[config.mk]
export PLATFORM = asap7
export DESIGN_NAME = spi_master_fifo
export DESIGN_NICKNAME = d
export VERILOG_FILES = /design/src/rtl/spi_pkg.sv /design/src/rtl/spi_fifo.sv /design/src/rtl/spi_master_fifo.sv
export SDC_FILE = /design/constraint.sdc
export NUM_CORES = 1
export LEC_CHECK = 0
export ABC_AREA = 0
export BUFFER_PORTS_ARGS = -buffer_cell BUFx2_ASAP7_75t_R
export CAP_MARGIN = 20
export CORE_UTILIZATION = 35
export CORNER = BC
export CTS_CLUSTER_DIAMETER = 10
export DETAILED_ROUTE_END_ITERATION = 10
export RECOVER_POWER = 25
export SLEW_MARGIN = 20
export SYNTH_ARGS = -nofsm -noshare
export SYNTH_HDL_FRONTEND = slang
export SYNTH_HIERARCHICAL = 1
export SYNTH_MINIMUM_KEEP_SIZE = 0
export SYNTH_SLANG_ARGS = --single-unit
[constraint.sdc]
# times in ps, capacitances in fF
create_clock -name i_clk -period 265 [get_ports i_clk]
set_clock_uncertainty 5 [all_clocks]
set_input_delay 39.75 -clock i_clk [delete_from_list [all_inputs] [get_ports i_clk]]
set_output_delay 39.75 -clock i_clk [all_outputs]
set_load 1 [all_outputs]
[src/rtl/spi_pkg.sv]
// Shared definitions for the FIFO-buffered SPI master: register map, bit positions, FSM states.
package spi_pkg;
  localparam logic [2:0] REG_DIV    = 3'd0;
  localparam logic [2:0] REG_DATA   = 3'd1;
  localparam logic [2:0] REG_CTRL   = 3'd2;
  localparam logic [2:0] REG_CSEL   = 3'd3;
  localparam logic [2:0] REG_STATUS = 3'd4;

  localparam int STAT_BUSY     = 0;
  localparam int STAT_TX_FULL  = 1;
  localparam int STAT_TX_EMPTY = 2;
  localparam int STAT_RX_FULL  = 3;
  localparam int STAT_RX_EMPTY = 4;
  localparam int STAT_RX_OVF   = 5;

  localparam int CTRL_CPHA = 0;
  localparam int CTRL_CPOL = 1;
  localparam int CTRL_LSB  = 2;

  typedef enum logic {ST_IDLE = 1'b0, ST_SHIFT = 1'b1} spi_state_e;

  // Outgoing end of the shifter and the shifter after one bit has left.
  function automatic logic out_bit(input logic [7:0] sr, input logic lsb);
    return lsb ? sr[0] : sr[7];
  endfunction

  function automatic logic [7:0] shift_out(input logic [7:0] sr, input logic lsb);
    return lsb ? {1'b0, sr[7:1]} : {sr[6:0], 1'b0};
  endfunction
endpackage

[src/rtl/spi_fifo.sv]
// Synchronous FIFO; push ignored when full, pop ignored when empty.
module spi_fifo #(
  parameter int WIDTH = 8,
  parameter int DEPTH = 4
) (
  input  logic             clk,
  input  logic             rst,
  input  logic             push,
  input  logic             pop,
  input  logic [WIDTH-1:0] din,
  output logic [WIDTH-1:0] dout,
  output logic             full,
  output logic             empty
);
  localparam int AW = $clog2(DEPTH);

  logic [WIDTH-1:0] mem [DEPTH];
  logic [AW-1:0]    wr_ptr, rd_ptr;
  logic [AW:0]      cnt;
  logic             do_push, do_pop;

  assign full    = (cnt == (AW+1)'(DEPTH));
  assign empty   = (cnt == '0);
  assign do_push = push & ~full;
  assign do_pop  = pop & ~empty;
  assign dout    = mem[rd_ptr];

  always_ff @(posedge clk) begin
    if (rst) begin
      wr_ptr <= '0;
      rd_ptr <= '0;
      cnt    <= '0;
    end else begin
      if (do_push) wr_ptr <= wr_ptr + 1'b1;
      if (do_pop)  rd_ptr <= rd_ptr + 1'b1;
      case ({do_push, do_pop})
        2'b10:   cnt <= cnt + 1'b1;
        2'b01:   cnt <= cnt - 1'b1;
        default: cnt <= cnt;
      endcase
    end
  end

  always_ff @(posedge clk) begin
    if (do_push) mem[wr_ptr] <= din;
  end
endmodule

[src/rtl/spi_master_fifo.sv]
// SPI master with TX/RX FIFOs, all four modes, MSB/LSB first, software chip selects.
module spi_master_fifo
  import spi_pkg::*;
#(
  parameter int NUM_CS     = 4,
  parameter int FIFO_DEPTH = 4,
  parameter int DIV_WIDTH  = 8
) (
  input  logic              i_clk,
  input  logic              i_rst,
  input  logic              i_cs,
  input  logic              i_rwb,
  input  logic [2:0]        i_addr,
  input  logic [7:0]        i_data,
  output logic [7:0]        o_data,
  output logic [NUM_CS-1:0] o_spi_cs_n,
  output logic              o_spi_clk,
  output logic              o_spi_mosi,
  input  logic              i_spi_miso
);
  logic [DIV_WIDTH-1:0] div_q, div_sh, div_cnt;
  logic [2:0]           ctrl_q;
  logic [NUM_CS-1:0]    csel_q;
  logic                 rx_ovf_q;
  logic                 cpha_sh, lsb_sh;
  logic [3:0]           edge_cnt;
  logic [7:0]           tx_sr, rx_sr, rx_next, rx_din;
  spi_state_e           state_q, state_d;

  logic wr, rd, tx_pop, rx_push, tick, sample, shift, busy;
  logic [7:0] tx_dout, rx_dout;
  logic tx_full, tx_empty, rx_full, rx_empty;

  assign wr = i_cs & ~i_rwb;
  assign rd = i_cs & i_rwb;

  spi_fifo #(.WIDTH(8), .DEPTH(FIFO_DEPTH)) u_tx_fifo (
    .clk(i_clk), .rst(i_rst),
    .push(wr && i_addr == REG_DATA), .pop(tx_pop),
    .din(i_data), .dout(tx_dout), .full(tx_full), .empty(tx_empty)
  );

  spi_fifo #(.WIDTH(8), .DEPTH(FIFO_DEPTH)) u_rx_fifo (
    .clk(i_clk), .rst(i_rst),
    .push(rx_push), .pop(rd && i_addr == REG_DATA),
    .din(rx_din), .dout(rx_dout), .full(rx_full), .empty(rx_empty)
  );

  assign busy = (state_q != ST_IDLE) | ~tx_empty;

  // Edge parity: edge_cnt holds edges already made, so the upcoming edge is odd when edge_cnt is even.
  assign sample  = tick & (cpha_sh ? edge_cnt[0] : ~edge_cnt[0]);
  assign shift   = tick & (cpha_sh ? ~edge_cnt[0] : (edge_cnt[0] && edge_cnt != 4'd15));
  assign rx_next = lsb_sh ? {i_spi_miso, rx_sr[7:1]} : {rx_sr[6:0], i_spi_miso};
  assign rx_din  = sample ? rx_next : rx_sr;

  always_ff @(posedge i_clk) begin
    if (i_rst) state_q <= ST_IDLE;
    else       state_q <= state_d;
  end

  always_comb begin
    state_d = state_q;
    tx_pop  = 1'b0;
    rx_push = 1'b0;
    tick    = 1'b0;
    case (state_q)
      ST_IDLE: if (!tx_empty) begin
        tx_pop  = 1'b1;
        state_d = ST_SHIFT;
      end
      ST_SHIFT: if (div_cnt == div_sh) begin
        tick = 1'b1;
        if (edge_cnt == 4'd15) begin
          rx_push = 1'b1;
          state_d = ST_IDLE;
        end
      end
      default: state_d = ST_IDLE;
    endcase
  end

  // Register file
  always_ff @(posedge i_clk) begin
    if (i_rst) begin
      div_q    <= DIV_WIDTH'(1);
      ctrl_q   <= '0;
      csel_q   <= '0;
      rx_ovf_q <= 1'b0;
    end else begin
      if (wr) begin
        case (i_addr)
          REG_DIV:    div_q  <= DIV_WIDTH'(i_data);
          REG_CTRL:   ctrl_q <= i_data[2:0];
          REG_CSEL:   csel_q <= i_data[NUM_CS-1:0];
          REG_STATUS: if (i_data[STAT_RX_OVF]) rx_ovf_q <= 1'b0;
          default: ;
        endcase
      end
      if (rx_push && rx_full) rx_ovf_q <= 1'b1;
    end
  end

  // Divider, shifter and serial outputs
  always_ff @(posedge i_clk) begin
    if (i_rst) begin
      div_sh     <= '0;
      div_cnt    <= '0;
      cpha_sh    <= 1'b0;
      lsb_sh     <= 1'b0;
      edge_cnt   <= '0;
      tx_sr      <= '0;
      rx_sr      <= '0;
      o_spi_clk  <= 1'b0;
      o_spi_mosi <= 1'b0;
      o_spi_cs_n <= '1;
    end else begin
      o_spi_cs_n <= ~csel_q;
      if (state_q == ST_IDLE) o_spi_clk <= ctrl_q[CTRL_CPOL];
      if (tx_pop) begin
        div_sh   <= div_q;
        cpha_sh  <= ctrl_q[CTRL_CPHA];
        lsb_sh   <= ctrl_q[CTRL_LSB];
        div_cnt  <= '0;
        edge_cnt <= '0;
        rx_sr    <= '0;
        // CPHA=0 presents the first bit at load, so the shifter starts one bit ahead.
        if (ctrl_q[CTRL_CPHA]) begin
          tx_sr <= tx_dout;
        end else begin
          tx_sr      <= shift_out(tx_dout, ctrl_q[CTRL_LSB]);
          o_spi_mosi <= out_bit(tx_dout, ctrl_q[CTRL_LSB]);
        end
      end else if (state_q == ST_SHIFT) begin
        if (tick) begin
          div_cnt   <= '0;
          edge_cnt  <= edge_cnt + 4'd1;
          o_spi_clk <= ~o_spi_clk;
        end else begin
          div_cnt <= div_cnt + 1'b1;
        end
        if (shift) begin
          o_spi_mosi <= out_bit(tx_sr, lsb_sh);
          tx_sr      <= shift_out(tx_sr, lsb_sh);
        end
        if (sample) rx_sr <= rx_next;
      end
    end
  end

  always_comb begin
    o_data = 8'h00;
    case (i_addr)
      REG_DIV:    o_data = 8'(div_q);
      REG_DATA:   o_data = rx_empty ? 8'h00 : rx_dout;
      REG_CTRL:   o_data = {5'b0, ctrl_q};
      REG_CSEL:   o_data = 8'(csel_q);
      REG_STATUS: begin
        o_data[STAT_BUSY]     = busy;
        o_data[STAT_TX_FULL]  = tx_full;
        o_data[STAT_TX_EMPTY] = tx_empty;
        o_data[STAT_RX_FULL]  = rx_full;
        o_data[STAT_RX_EMPTY] = rx_empty;
        o_data[STAT_RX_OVF]   = rx_ovf_q;
      end
      default: o_data = 8'h00;
    endcase
  end
endmodule

==> metrics.md, run 1 <==
| Metric | Value |
|---|---|
| DR pass1 iterations | `4` |
| Final Hold Fails | `0` |
| WL M3 | `1.048 mm` |
| Area grow syn2layout | `8.589%` |
| First-pass GRT wire length | `3.483 mm` |
| Worst EP arrival | `between 200 and 250 ps` |
| Maximum Capacitance Violations | `0` |
| Routed Wire Length | `2.252 mm` |
| FF-to-FF End | `u_rx_fifo/mem[2][5]$_DFFE_PP_` |
| Hold Path Sink | `cpha_sh$_SDFFE_PP0P_` |
| Min-delay src | `i_rst` |
| Filler Cell Count | `roughly 1,500` |
| Root buf cell | `BUFx4` |
| Mapped Cells | `880` |
| Fin util | `38.84%` |
| Commonest non-fill, non-tap cell in the layout | `DFFHQNx1` |
| Nature of the critical path startpoint | `flip-flop` |
| Share of post-route cells with drive strength above 1 | `33.62%` |
| Primary FF master, synth | `DFFHQNx1` |
| Hold Slack | `roughly 4.3 ps` |
| Synthesis Warnings | `34` |
| Period Utilization, post-route | `105.9%` |
| Endpoints failing setup | `7` |
| Routed Antenna Nets | `0` |
| M2 wire length | `1.018 mm` |
| I/O Pins | `30` |
| Grt ovf | `0` |
| Hold Path Depth | `3` |
| Net Sw Power | `about 0.48 mW` |
| Max FO, Critical Path | `8` |
| Die Ht | `around 20 um` |
| FP Rows | `65` |
| Fin. max-slew vios | `0` |
| Logic pwr share | `10.2%` |
| Crit-path cells | `BUFx6f -> BUFx12f -> NAND2x1 -> OA211x2 -> AO21x1 -> AO222x2 -> BUFx3` |
| FFs w/ async S/R, synth | `0%` |
| Clock power share | `~45%` |
| Mapped Area | `111.9 um2` |
| RePlAce Congestion | `just under 0.6` |
| Violated checks | `setup timing` |
| Pwr Density | `16,070 nW/um2` |
| Via density | `7.195` |
| Insertion delay to the later sink of the worst-skew pair | `64 ps` |
| Worst r2r src | `div_sh[4]$_SDFFE_PP0P_` |
| Via count | `7,612` |
| Reg2reg setup slack | `11 ps` |
| Worst path slowest cell | `DFFHQNx2` |
| CTS max path bufs | `2` |
| #FFs+latches synth | `143` |
| Net Sw Frac | `roughly a quarter` |
| Largest net degree at the start of global routing | `35` |
| Hold Crit Class | `input port to flip-flop` |
| Full die area | `395.1 um2` |
| Port bufs | `29` |
| DR WL/cell | `2.129 um` |
| All-Layer GR Usage | `7.025%` |
| Vias in the first global route | `~6,700` |
| DP HPWL | `1.578 mm` |
| Clock sinks | `143` |
| Unrepaired setup endpoints after global routing | `true` |
| Cell variety after synth | `45` |
| Final #Nets | `931` |
| LEAKAGE | `84.58 nW` |
| Max-slew headroom | `69.44%` |
| Final WS setup | `-15.54 ps` |
| Seq pwr share | `44.5%` |
| Clock-pin slew on the worst setup and hold paths | `14 ps` |
| CTS tree | `done` |
| Internal power | `1.467 mW` |
| Status | `finished with violations` |
| M4 WL post-DR | `148 um` |
| Fin crit period | `280.5 ps` |
| Total CTS buffers | `17` |
| Measured slew at the worst slew-check pin | `97.81 ps` |
| Max Freq | `~3600 MHz` |
| R2R depth | `7` |
| Worst EP required | `220 ps` |
| Core ar. | `312.7 um2` |
| Crit Path Category | `flip-flop to output pin` |
| Register area share after synthesis | `a little under two fifths` |
| CP Capture Type | `output pin` |
| Initial Util | `about 36%` |
| DRC | `0` |
| Worst VDD drop | `0.006123 V` |
| Post-Syn Area per Cell | `0.1271 um2` |
| Die width | `19.88 um` |
| CP max stage delay | `44 ps` |
| Synth Net Count | `896` |
| Delay-heaviest family, CP | `compound AO/OA/AOI/OAI gates` |
| DRT iter0 DRCs | `212` |
| Antenna fix cells | `0` |
| Buf+Inv Stages, Crit Path | `3` |
| H-tree depth | `4` |
| Most frequent cells in the layout | `141 x DFFHQNx1, 105 x INVx1, 95 x AO21x1, 73 x NAND2x1, 67 x OA211x2` |
registers in the layout (all words and copies together), names as in the netlist, 3 cells and up, named ones only:
signal,cells
div_q,8
u_tx_fifo/cnt,3
o_spi_cs_n,4
tx_sr,8
edge_cnt,4
div_cnt,8
u_tx_fifo/mem,32
csel_q,4
rx_sr,8
u_rx_fifo/mem,32
u_rx_fifo/cnt,3
div_sh,8
ctrl_q,3
cell type report:
cell class	instances	area, um2	share of cell area (%)
well taps	130	3.791	3.121
flip-flops and latches	143	41.73	34.35
clock inverters	12	1.750	1.440
repair buffers	75	6.401	5.269
clock buffers	20	4.476	3.685
inverters	109	4.855	3.997
multi-input cells	569	58.47	48.13
power groups by stage:
stage | logic (mW) | registers, mW | clock network (mW)
2_1_floorplan | 0.167 | 0.892 | 0
3_3_place_gp | 0.193 | 0.894 | 0
3_5_place_dp | 0.193 | 0.894 | 0
4_1_cts | 0.198 | 0.868 | 0.896
5_1_grt | 0.208 | 0.868 | 0.923
6_report | 0.198 | 0.868 | 0.886
metrics by stage:
stage	worst slack, ps	power (mW)	setup TNS [ps]	instances	area [um2]
floorplan	6.292	1.059	0	880	111.9
global placement	13.24	1.087	0	1009	113.6
detailed placement	10.62	1.087	0	1009	113.6
CTS	-18.28	1.963	-106.8	1057	121.4
global route	-26.56	1.998	-150.2	1058	121.5
finish	-15.54	1.952	-83.85	1058	121.5
synthesized netlist by cell type (18+ instances only):
library cell	n	area share [%]
AND2x2	22	1.7
BUFx2	24	1.6
AO21x1	95	7.4
AND3x1	51	4.0
INVx1	106	4.1
OA211x2	67	7.0
NAND2x1	73	5.7
DFFHQNx1	143	37
BUFx6f	19	2.5
AOI21x1	18	1.9
NOR2x1	45	3.5
AO21x2	19	1.7
OR3x1	28	2.2
OA21x2	43	3.9
routing by layer:
| layer | GRT usage [%] | part of all wire, % | up-vias |
|---|---|---|---|
| M7 | 0 | 0 | - |
| M6 | 0 | 0 | 0 |
| M5 | 1.589 | 1.6 | 0 |
| M4 | 1.782 | 6.6 | 27 |
| M1 | - | - | 3076 |
| M3 | 13.24 | 47 | 306 |
| M2 | 17.65 | 45 | 4203 |
tightest hold or removal path, cell delays in order:
cell and delay (ps):
BUFx2 10, BUFx2 20, AOI211x1 10
what timing repair did:
item | in CTS | in global routing
pin swaps | 3 | 1
setup endpoints to repair | 8 | 8
hold buffers | 12 | 0
hold endpoints to repair | 31 | 0
cloned | 1 | 0
gates resized for setup | 12 | 0
setup buffers | 3 | 1
cell families after synthesis:
kind of cell / count (synthesis) / synth area share (%)
compound gates: 288 / 28.04
buf+inv: 168 / 10.47
flops: 143 / 37.28
simple gates: 265 / 21.87
xor+xnor: 16 / 2.346
worst max path at each step:
| stage | to | cells past startpoint |
|---|---|---|
| global placement | u_rx_fifo/mem[1][3]$_DFFE_PP_ | 7 |
| global route | o_data[4] | 9 |
| detailed placement | u_rx_fifo/mem[1][3]$_DFFE_PP_ | 7 |
| CTS | o_data[4] | 9 |
| finish | o_data[3] | 7 |
| floorplan | u_rx_fifo/wr_ptr[1]$_SDFFE_PP0P_ | 10 |
Power figures use the tool's default switching activity.
==> inputs of run 2 (changes only) <==
CORE_ASPECT_RATIO = 1.75   (was not set)
PLACE_DENSITY = 0.65   (was not set)
==> run 2 against run 1 <==
The run still ends with setup timing unresolved. Sequential cell count unchanged. Highest routed layer unchanged. Power increased by 13%. Sequential power is essentially flat. Routed wire length grew 1.1%. Final cell count up 3.3%. First-iteration DRC count increased by 2.8%. Utilization grew 0.30 points. Sequential share of layout area decreased by 0.60 points.
==> metrics.md, run 2 (same netlist as run 1, synthesis figures left out) <==
| Metric | Value |
|---|---|
| Status | `finished with violations` |
| Violated checks | `setup timing` |
| Measured slew at the worst slew-check pin | `94.99 ps (-2.815 ps)` |
| All-Layer GR Usage | `7.138% (+0.11 points)` |
| CTS max path bufs | `2 (unchanged)` |
| Period Utilization, post-route | `104.4% (-1.5 points)` |
| Crit Path Category | `flip-flop to output pin` |
| Die Ht | `25.65 um (+29%)` |
| Hold Slack | `1.468 ps (-2.808 ps)` |
| Worst r2r src | `div_cnt[2]$_SDFFE_PP0P_` |
| DRC | `0 (unchanged)` |
| Max FO, Critical Path | `16 (+8)` |
| Fin crit period | `276.5 ps (-4.011 ps)` |
| Final WS setup | `-11.53 ps (+4.011 ps)` |
| DRT iter0 DRCs | `218 (+2.8%)` |
| DR WL/cell | `2.083 um (-2.1%)` |
| Port bufs | `29 (unchanged)` |
| Filler Cell Count | `1,524 (-0.59%)` |
| Final Hold Fails | `0 (unchanged)` |
| Fin cells | `1,093 (+3.3%)` |
| Hold Crit Class | `input port to flip-flop` |
| Nature of the critical path startpoint | `flip-flop` |
| Area grow syn2layout | `10.51%` |
| Insertion delay to the later sink of the worst-skew pair | `60 ps (-3 ps)` |
| I/O Pins | `30 (unchanged)` |
| Largest net degree at the start of global routing | `35 (unchanged)` |
| Clock-pin slew on the worst setup and hold paths | `11 ps (-3 ps)` |
| Antenna fix cells | `0 (unchanged)` |
| Finished Cell Area | `123.6 um2 (+1.8%)` |
| H-tree depth | `4 (unchanged)` |
| LEAKAGE | `85.73 nW (+1.4%)` |
| Grt ovf | `0 (unchanged)` |
| Root buf cell | `BUFx8` |
| Most frequent cells in the layout | `141 x DFFHQNx1, 105 x INVx1, 95 x AO21x1, 73 x NAND2x1, 67 x OA211x2` |
| Hold Path Sink | `u_tx_fifo/mem[3][2]$_DFFE_PP_` |
| Flip-flop and latch area | `41.73 um2 (unchanged)` |
| Top Registers | `u_rx_fifo/mem x32, u_tx_fifo/mem x32` |
| Vias in the first global route | `7,033 (+5.0%)` |
| Worst EP arrival | `232 ps (-4 ps)` |
| Area of the multi-input gates | `58.63 um2 (+0.27%)` |
| Commonest non-fill, non-tap cell in the layout | `DFFHQNx1` |
| Share of post-route cells with drive strength above 1 | `32.97% (-0.65 points)` |
| RePlAce Congestion | `0.5516 (-5.0%)` |
| Worst EP required | `220 ps (about the same)` |
| Routed Antenna Nets | `0 (unchanged)` |
| Final #Nets | `922 (-0.97%)` |
| Max Freq | `3616 MHz (+1.5%)` |
| Initial Util | `35.42% (-0.35 points)` |
| Maximum Capacitance Violations | `0 (unchanged)` |
| Fin util | `39.14% (+0.30 points)` |
| Via count | `7,483 (-1.7%)` |
| Endpoints failing setup | `8 (+1)` |
| DP HPWL | `1.701 mm (+7.8%)` |
| Reg2reg setup slack | `12 ps (about the same)` |
| Min-delay src | `i_data[2]` |
| Total power | `2.212 mW (+13%)` |
| Routed Wire Length | `2.277 mm (+1.1%)` |
| Inst Count DP | `1,054 (+4.5%)` |
| Clock sinks | `143 (unchanged)` |
| Pwr Density | `17,890 nW/um2 (+11%)` |
| FF-to-FF End | `u_rx_fifo/mem[0][6]$_DFFE_PP_` |
| FP Rows | `87 (+34%)` |
| Via density | `6.846 (-4.8%)` |
| DR pass1 iterations | `4 (unchanged)` |
| Fin. max-slew vios | `0 (unchanged)` |
| Worst VDD drop | `0.008276 V (+35%)` |
| CP Capture Type | `output pin` |
| DP Area | `114.9 um2 (+1.2%)` |
| Core ar. | `315.8 um2 (+0.99%)` |
| Die width | `15.51 um (-22%)` |
| R2R depth | `7 (unchanged)` |
| Hold Path Depth | `2 (-1)` |
| Unrepaired setup endpoints after global routing | `true` |
| Full die area | `397.9 um2 (+0.70%)` |
| CTS tree | `done` |
| Total CTS buffers | `17 (unchanged)` |
| Max-slew headroom | `70.32% (+0.88 points)` |
| First-pass GRT wire length | `3.590 mm (+3.1%)` |
## run 2: layer usage
layer	wire length, um	global-route usage [%]	up-vias
M7	0	0	-
M6	0	0	0
M5	43	1.687	0
M4	93	1.453	37
M3	1346	17.33	267
M2	795	13.55	4121
M1	-	-	3058
## run 2: worst max path at each step
stage / end / slack, ps / start
2_1_floorplan: u_rx_fifo/wr_ptr[1]$_SDFFE_PP0P_ / 6 / div_cnt[4]$_SDFFE_PP0P_
3_3_place_gp: u_rx_fifo/wr_ptr[1]$_SDFFE_PP0P_ / 13 / div_sh[4]$_SDFFE_PP0P_
3_5_place_dp: u_rx_fifo/wr_ptr[1]$_SDFFE_PP0P_ / 12 / div_sh[4]$_SDFFE_PP0P_
4_1_cts: o_data[2] / -13 / flip-flop
5_1_grt: o_data[4] / -17 / flip-flop
6_report: o_data[2] / -12 / flip-flop
## run 2: power by group
group,internal [mW],leakage [nW],switching (mW),total [mW]
Sequential,0.851,22.5,0.0200,0.871
Combinational,0.104,55.9,0.0949,0.199
Clock,0.717,7.29,0.424,1.14
Total,1.67,85.7,0.539,2.21
## run 2: timing repair
item                                    CTS  global route
setup buffers                             1             0
gates resized for setup                  20             1
hold buffers                              7             0
endpoints found under the setup margin    8             8
pin swaps                                 1             5
endpoints found under the hold margin    12             0
## run 2: critical path, stage by stage (launching register included)
cell      delay (ps)
DFFHQNx2          55
BUFx6f            24
NAND2x1            8
OA211x2           26
AO21x1            16
AO221x1           23
BUFx3             14
## run 2: final cells by class
cell class                      instances  area share, %
Tap cell                              174          4.105
Sequential cell                       143          33.76
Clock buffer                           20          5.096
Multi-Input combinational cell        569          47.43
Timing Repair Buffer                   66          4.565
Inverter                              109          3.928
Clock inverter                         12          1.121
## run 2: through the flow
step	TNS (ps)	worst slack (ps)
6_report	-71.58	-11.53
5_1_grt	-111.9	-17.32
4_1_cts	-79.99	-12.65
3_5_place_dp	0	11.77
3_3_place_gp	0	13.14
2_1_floorplan	0	6.292
==> inputs of run 3 (changes only) <==
CORE_UTILIZATION = 56   (was 35)
PLACE_DENSITY = 0.89   (was 0.65)
==> run 3 against run 2 <==
The flow still finishes with violations (setup timing). Global-route usage up 2.9 points. Worst setup slack got worse by 4.1 ps. Clock power down 22%. Largest cell class unchanged. Highest routed layer unchanged.
==> metrics.md, run 3 (same netlist as run 1, synthesis figures left out) <==
| Metric | Value |
|---|---|
| Clock sinks | `143 (unchanged)` |
| Max-slew headroom | `70.55% (+0.23 points)` |
| DP Worst Slack | `13.55 ps (+1.773 ps)` |
| Clock power share | `45.4% (-6.2 points)` |
| Worst r2r src | `state_q$_SDFF_PP0_` |
| FP Rows | `68 (-22%)` |
| Total power | `1.958 mW (-11%)` |
| Fin. max-slew vios | `0 (unchanged)` |
| Period Utilization, post-route | `105.9% (+1.6 points)` |
| Routed Antenna Nets | `0 (unchanged)` |
| Hold Crit Class | `input port to flip-flop` |
| Fin crit period | `280.6 ps (+4.113 ps)` |
| Via density | `7.366 (+7.6%)` |
| Maximum Capacitance Violations | `0 (unchanged)` |
| Final WS setup | `-15.64 ps (-4.113 ps)` |
| Initial Util | `57.27% (+22 points)` |
| Endpoints failing setup | `16 (+8)` |
| I/O Pins | `30 (unchanged)` |
| Net Sw Frac | `25.92% (+1.5 points)` |
| Nature of the critical path startpoint | `flip-flop` |
| DP HPWL | `1.580 mm (-7.1%)` |
| Hold Slack | `3.173 ps (+1.705 ps)` |
| Status | `finished with violations` |
| Violated checks | `setup timing` |
| DRC | `0 (unchanged)` |
| RePlAce Congestion | `0.5870 (+6.4%)` |
| R2R depth | `6 (-1)` |
| CP max stage delay | `43 ps (-12 ps)` |
| Crit-path cells | `BUFx6f -> BUFx3 -> NAND2x1 -> OA211x2 -> AO21x1 -> AO222x2 -> BUFx2` |
| Total CTS buffers | `17 (unchanged)` |
| Port bufs | `29 (unchanged)` |
| DR WL/cell | `2.057 um (-1.2%)` |
| Clock-pin slew on the worst setup and hold paths | `13 ps (+2 ps)` |
| Commonest non-fill, non-tap cell in the layout | `DFFHQNx1` |
| Pwr Density | `16,060 nW/um2 (-10%)` |
| Buf+Inv Stages, Crit Path | `3 (+1)` |
| CTS max path bufs | `2 (unchanged)` |
| CTS tree | `done` |
| DR pass1 iterations | `4 (unchanged)` |
| Internal power | `1.450 mW (-13%)` |
| Grt ovf | `0 (unchanged)` |
| Final Hold Fails | `0 (unchanged)` |
| Delay-heaviest family, CP | `compound AO/OA/AOI/OAI gates` |
| Core ar. | `195.3 um2 (-38%)` |
| Full die area | `262.5 um2 (-34%)` |
| H-tree depth | `4 (unchanged)` |
| LEAKAGE | `84.33 nW (-1.6%)` |
| Hold Path Sink | `u_tx_fifo/mem[0][4]$_DFFE_PP_` |
| Worst path slowest cell | `DFFHQNx2` |
| Insertion delay to the later sink of the worst-skew pair | `63 ps (+3 ps)` |
| Worst VDD drop | `0.01186 V (+43%)` |
| Antenna fix cells | `0 (unchanged)` |
| Max Freq | `3563 MHz (-1.5%)` |
| Area grow syn2layout | `8.994%` |
| DRT iter0 DRCs | `157 (-28%)` |
| Final #Nets | `933 (+1.2%)` |
| Reg2reg setup slack | `-3 ps (-15 ps)` |
| Unrepaired setup endpoints after global routing | `true` |
| Top Registers | `u_rx_fifo/mem x32, u_tx_fifo/mem x32` |
| Share of post-route cells with drive strength above 1 | `33.66% (+0.69 points)` |
| Via count | `7,852 (+4.9%)` |
| Die Ht | `20.70 um (-19%)` |
| Net Sw Power | `0.5075 mW (-5.9%)` |
| Seq pwr share | `44.3% (+4.9 points)` |
| Worst EP required | `220 ps (about the same)` |
| Hold Path Depth | `3 (+1)` |
| FF-to-FF End | `tx_sr[1]$_SDFFE_PP0P_` |
| Min-delay src | `i_data[4]` |
| Logic pwr share | `10.2% (+1.2 points)` |
| Worst EP arrival | `236 ps (+4 ps)` |
| Routed Wire Length | `2.193 mm (-3.7%)` |
| CP Capture Type | `output pin` |
| Vias in the first global route | `7,227 (+2.8%)` |
| All-Layer GR Usage | `10.06% (+2.9 points)` |
| Crit Path Category | `flip-flop to output pin` |
| Max FO, Critical Path | `5 (-11)` |
| Die width | `12.68 um (-18%)` |
| Measured slew at the worst slew-check pin | `94.26 ps (-0.7365 ps)` |
| Largest net degree at the start of global routing | `35 (unchanged)` |
| First-pass GRT wire length | `3.425 mm (-4.6%)` |
| Most frequent cells in the layout | `140 x DFFHQNx1, 105 x INVx1, 95 x AO21x1, 75 x NAND2x1, 67 x OA211x2` |
| Root buf cell | `BUFx4` |
-- run 3: cell count changes in the layout (fill, tap and decap cells not counted), sizes merged --
cell and delta:
BUF +11, CKINVDC +4, INV -4
-- run 3: tightest hold or removal path, stage by stage --
cell,delay (ps)
BUFx2,10
BUFx2,16
AO21x1,16
-- run 3: through the flow --
stage	std cells	area, um2	utilization [%]	TNS, ps
global placement	1014	113.6	58.18	0
CTS	1064	121.9	62.41	-92.73
floorplan	880	111.9	-	0
detailed placement	1014	113.6	58.18	0
global route	1066	121.9	62.42	-202.0
finish	1066	121.9	62.42	-99.49
-- run 3: cell type report --
type,count,area [um2]
clock inverter,12,2.406
sequential,143,41.74
fill,926,73.40
timing repair buffer,77,6.328
tap,136,3.966
inverter,109,4.855
clock buffer,20,4.272
multi-input combinational,569,58.35
-- run 3: power by group through the flow --
stage | combinational (mW) | clock (mW) | sequential [mW]
final | 0.200 | 0.890 | 0.868
after global routing | 0.206 | 0.918 | 0.868
after CTS | 0.199 | 0.892 | 0.868
after detailed placement | 0.194 | 0 | 0.894
after global placement | 0.194 | 0 | 0.894
after floorplan | 0.167 | 0 | 0.892
-- run 3: what timing repair did --
action / 4_1_cts / 5_1_grt
setup buffers: 8 / 1
pin swaps: 0 / 1
hold buffers: 9 / 1
hold endpoints to repair: 33 / 1
cloned: 1 / 0
setup endpoints to repair: 8 / 8
gates resized for setup: 10 / 0
-- run 3: worst max-delay path by stage --
stage / startpoint / end / slack (ps) / cells after the start
after global placement: div_sh[4]$_SDFFE_PP0P_ / u_rx_fifo/wr_ptr[1]$_SDFFE_PP0P_ / 15 / 7
final: flip-flop / o_data[3] / -16 / 7
after global routing: flip-flop / o_data[4] / -21 / 9
after floorplan: div_cnt[4]$_SDFFE_PP0P_ / u_rx_fifo/wr_ptr[1]$_SDFFE_PP0P_ / 6 / 10
after CTS: flip-flop / o_data[4] / -17 / 9
after detailed placement: div_sh[4]$_SDFFE_PP0P_ / u_rx_fifo/wr_ptr[1]$_SDFFE_PP0P_ / 14 / 7
-- run 3: routing by layer --
metal | vias to the layer above | routed length, um | track usage [%]
M1 | 3079 | - | -
M2 | 4299 | 700 | 18.39
M3 | 424 | 1287 | 24.30
M4 | 50 | 130 | 1.878
M5 | 0 | 74 | 3.504
M6 | 0 | 0 | 0
M7 | - | 0 | 0
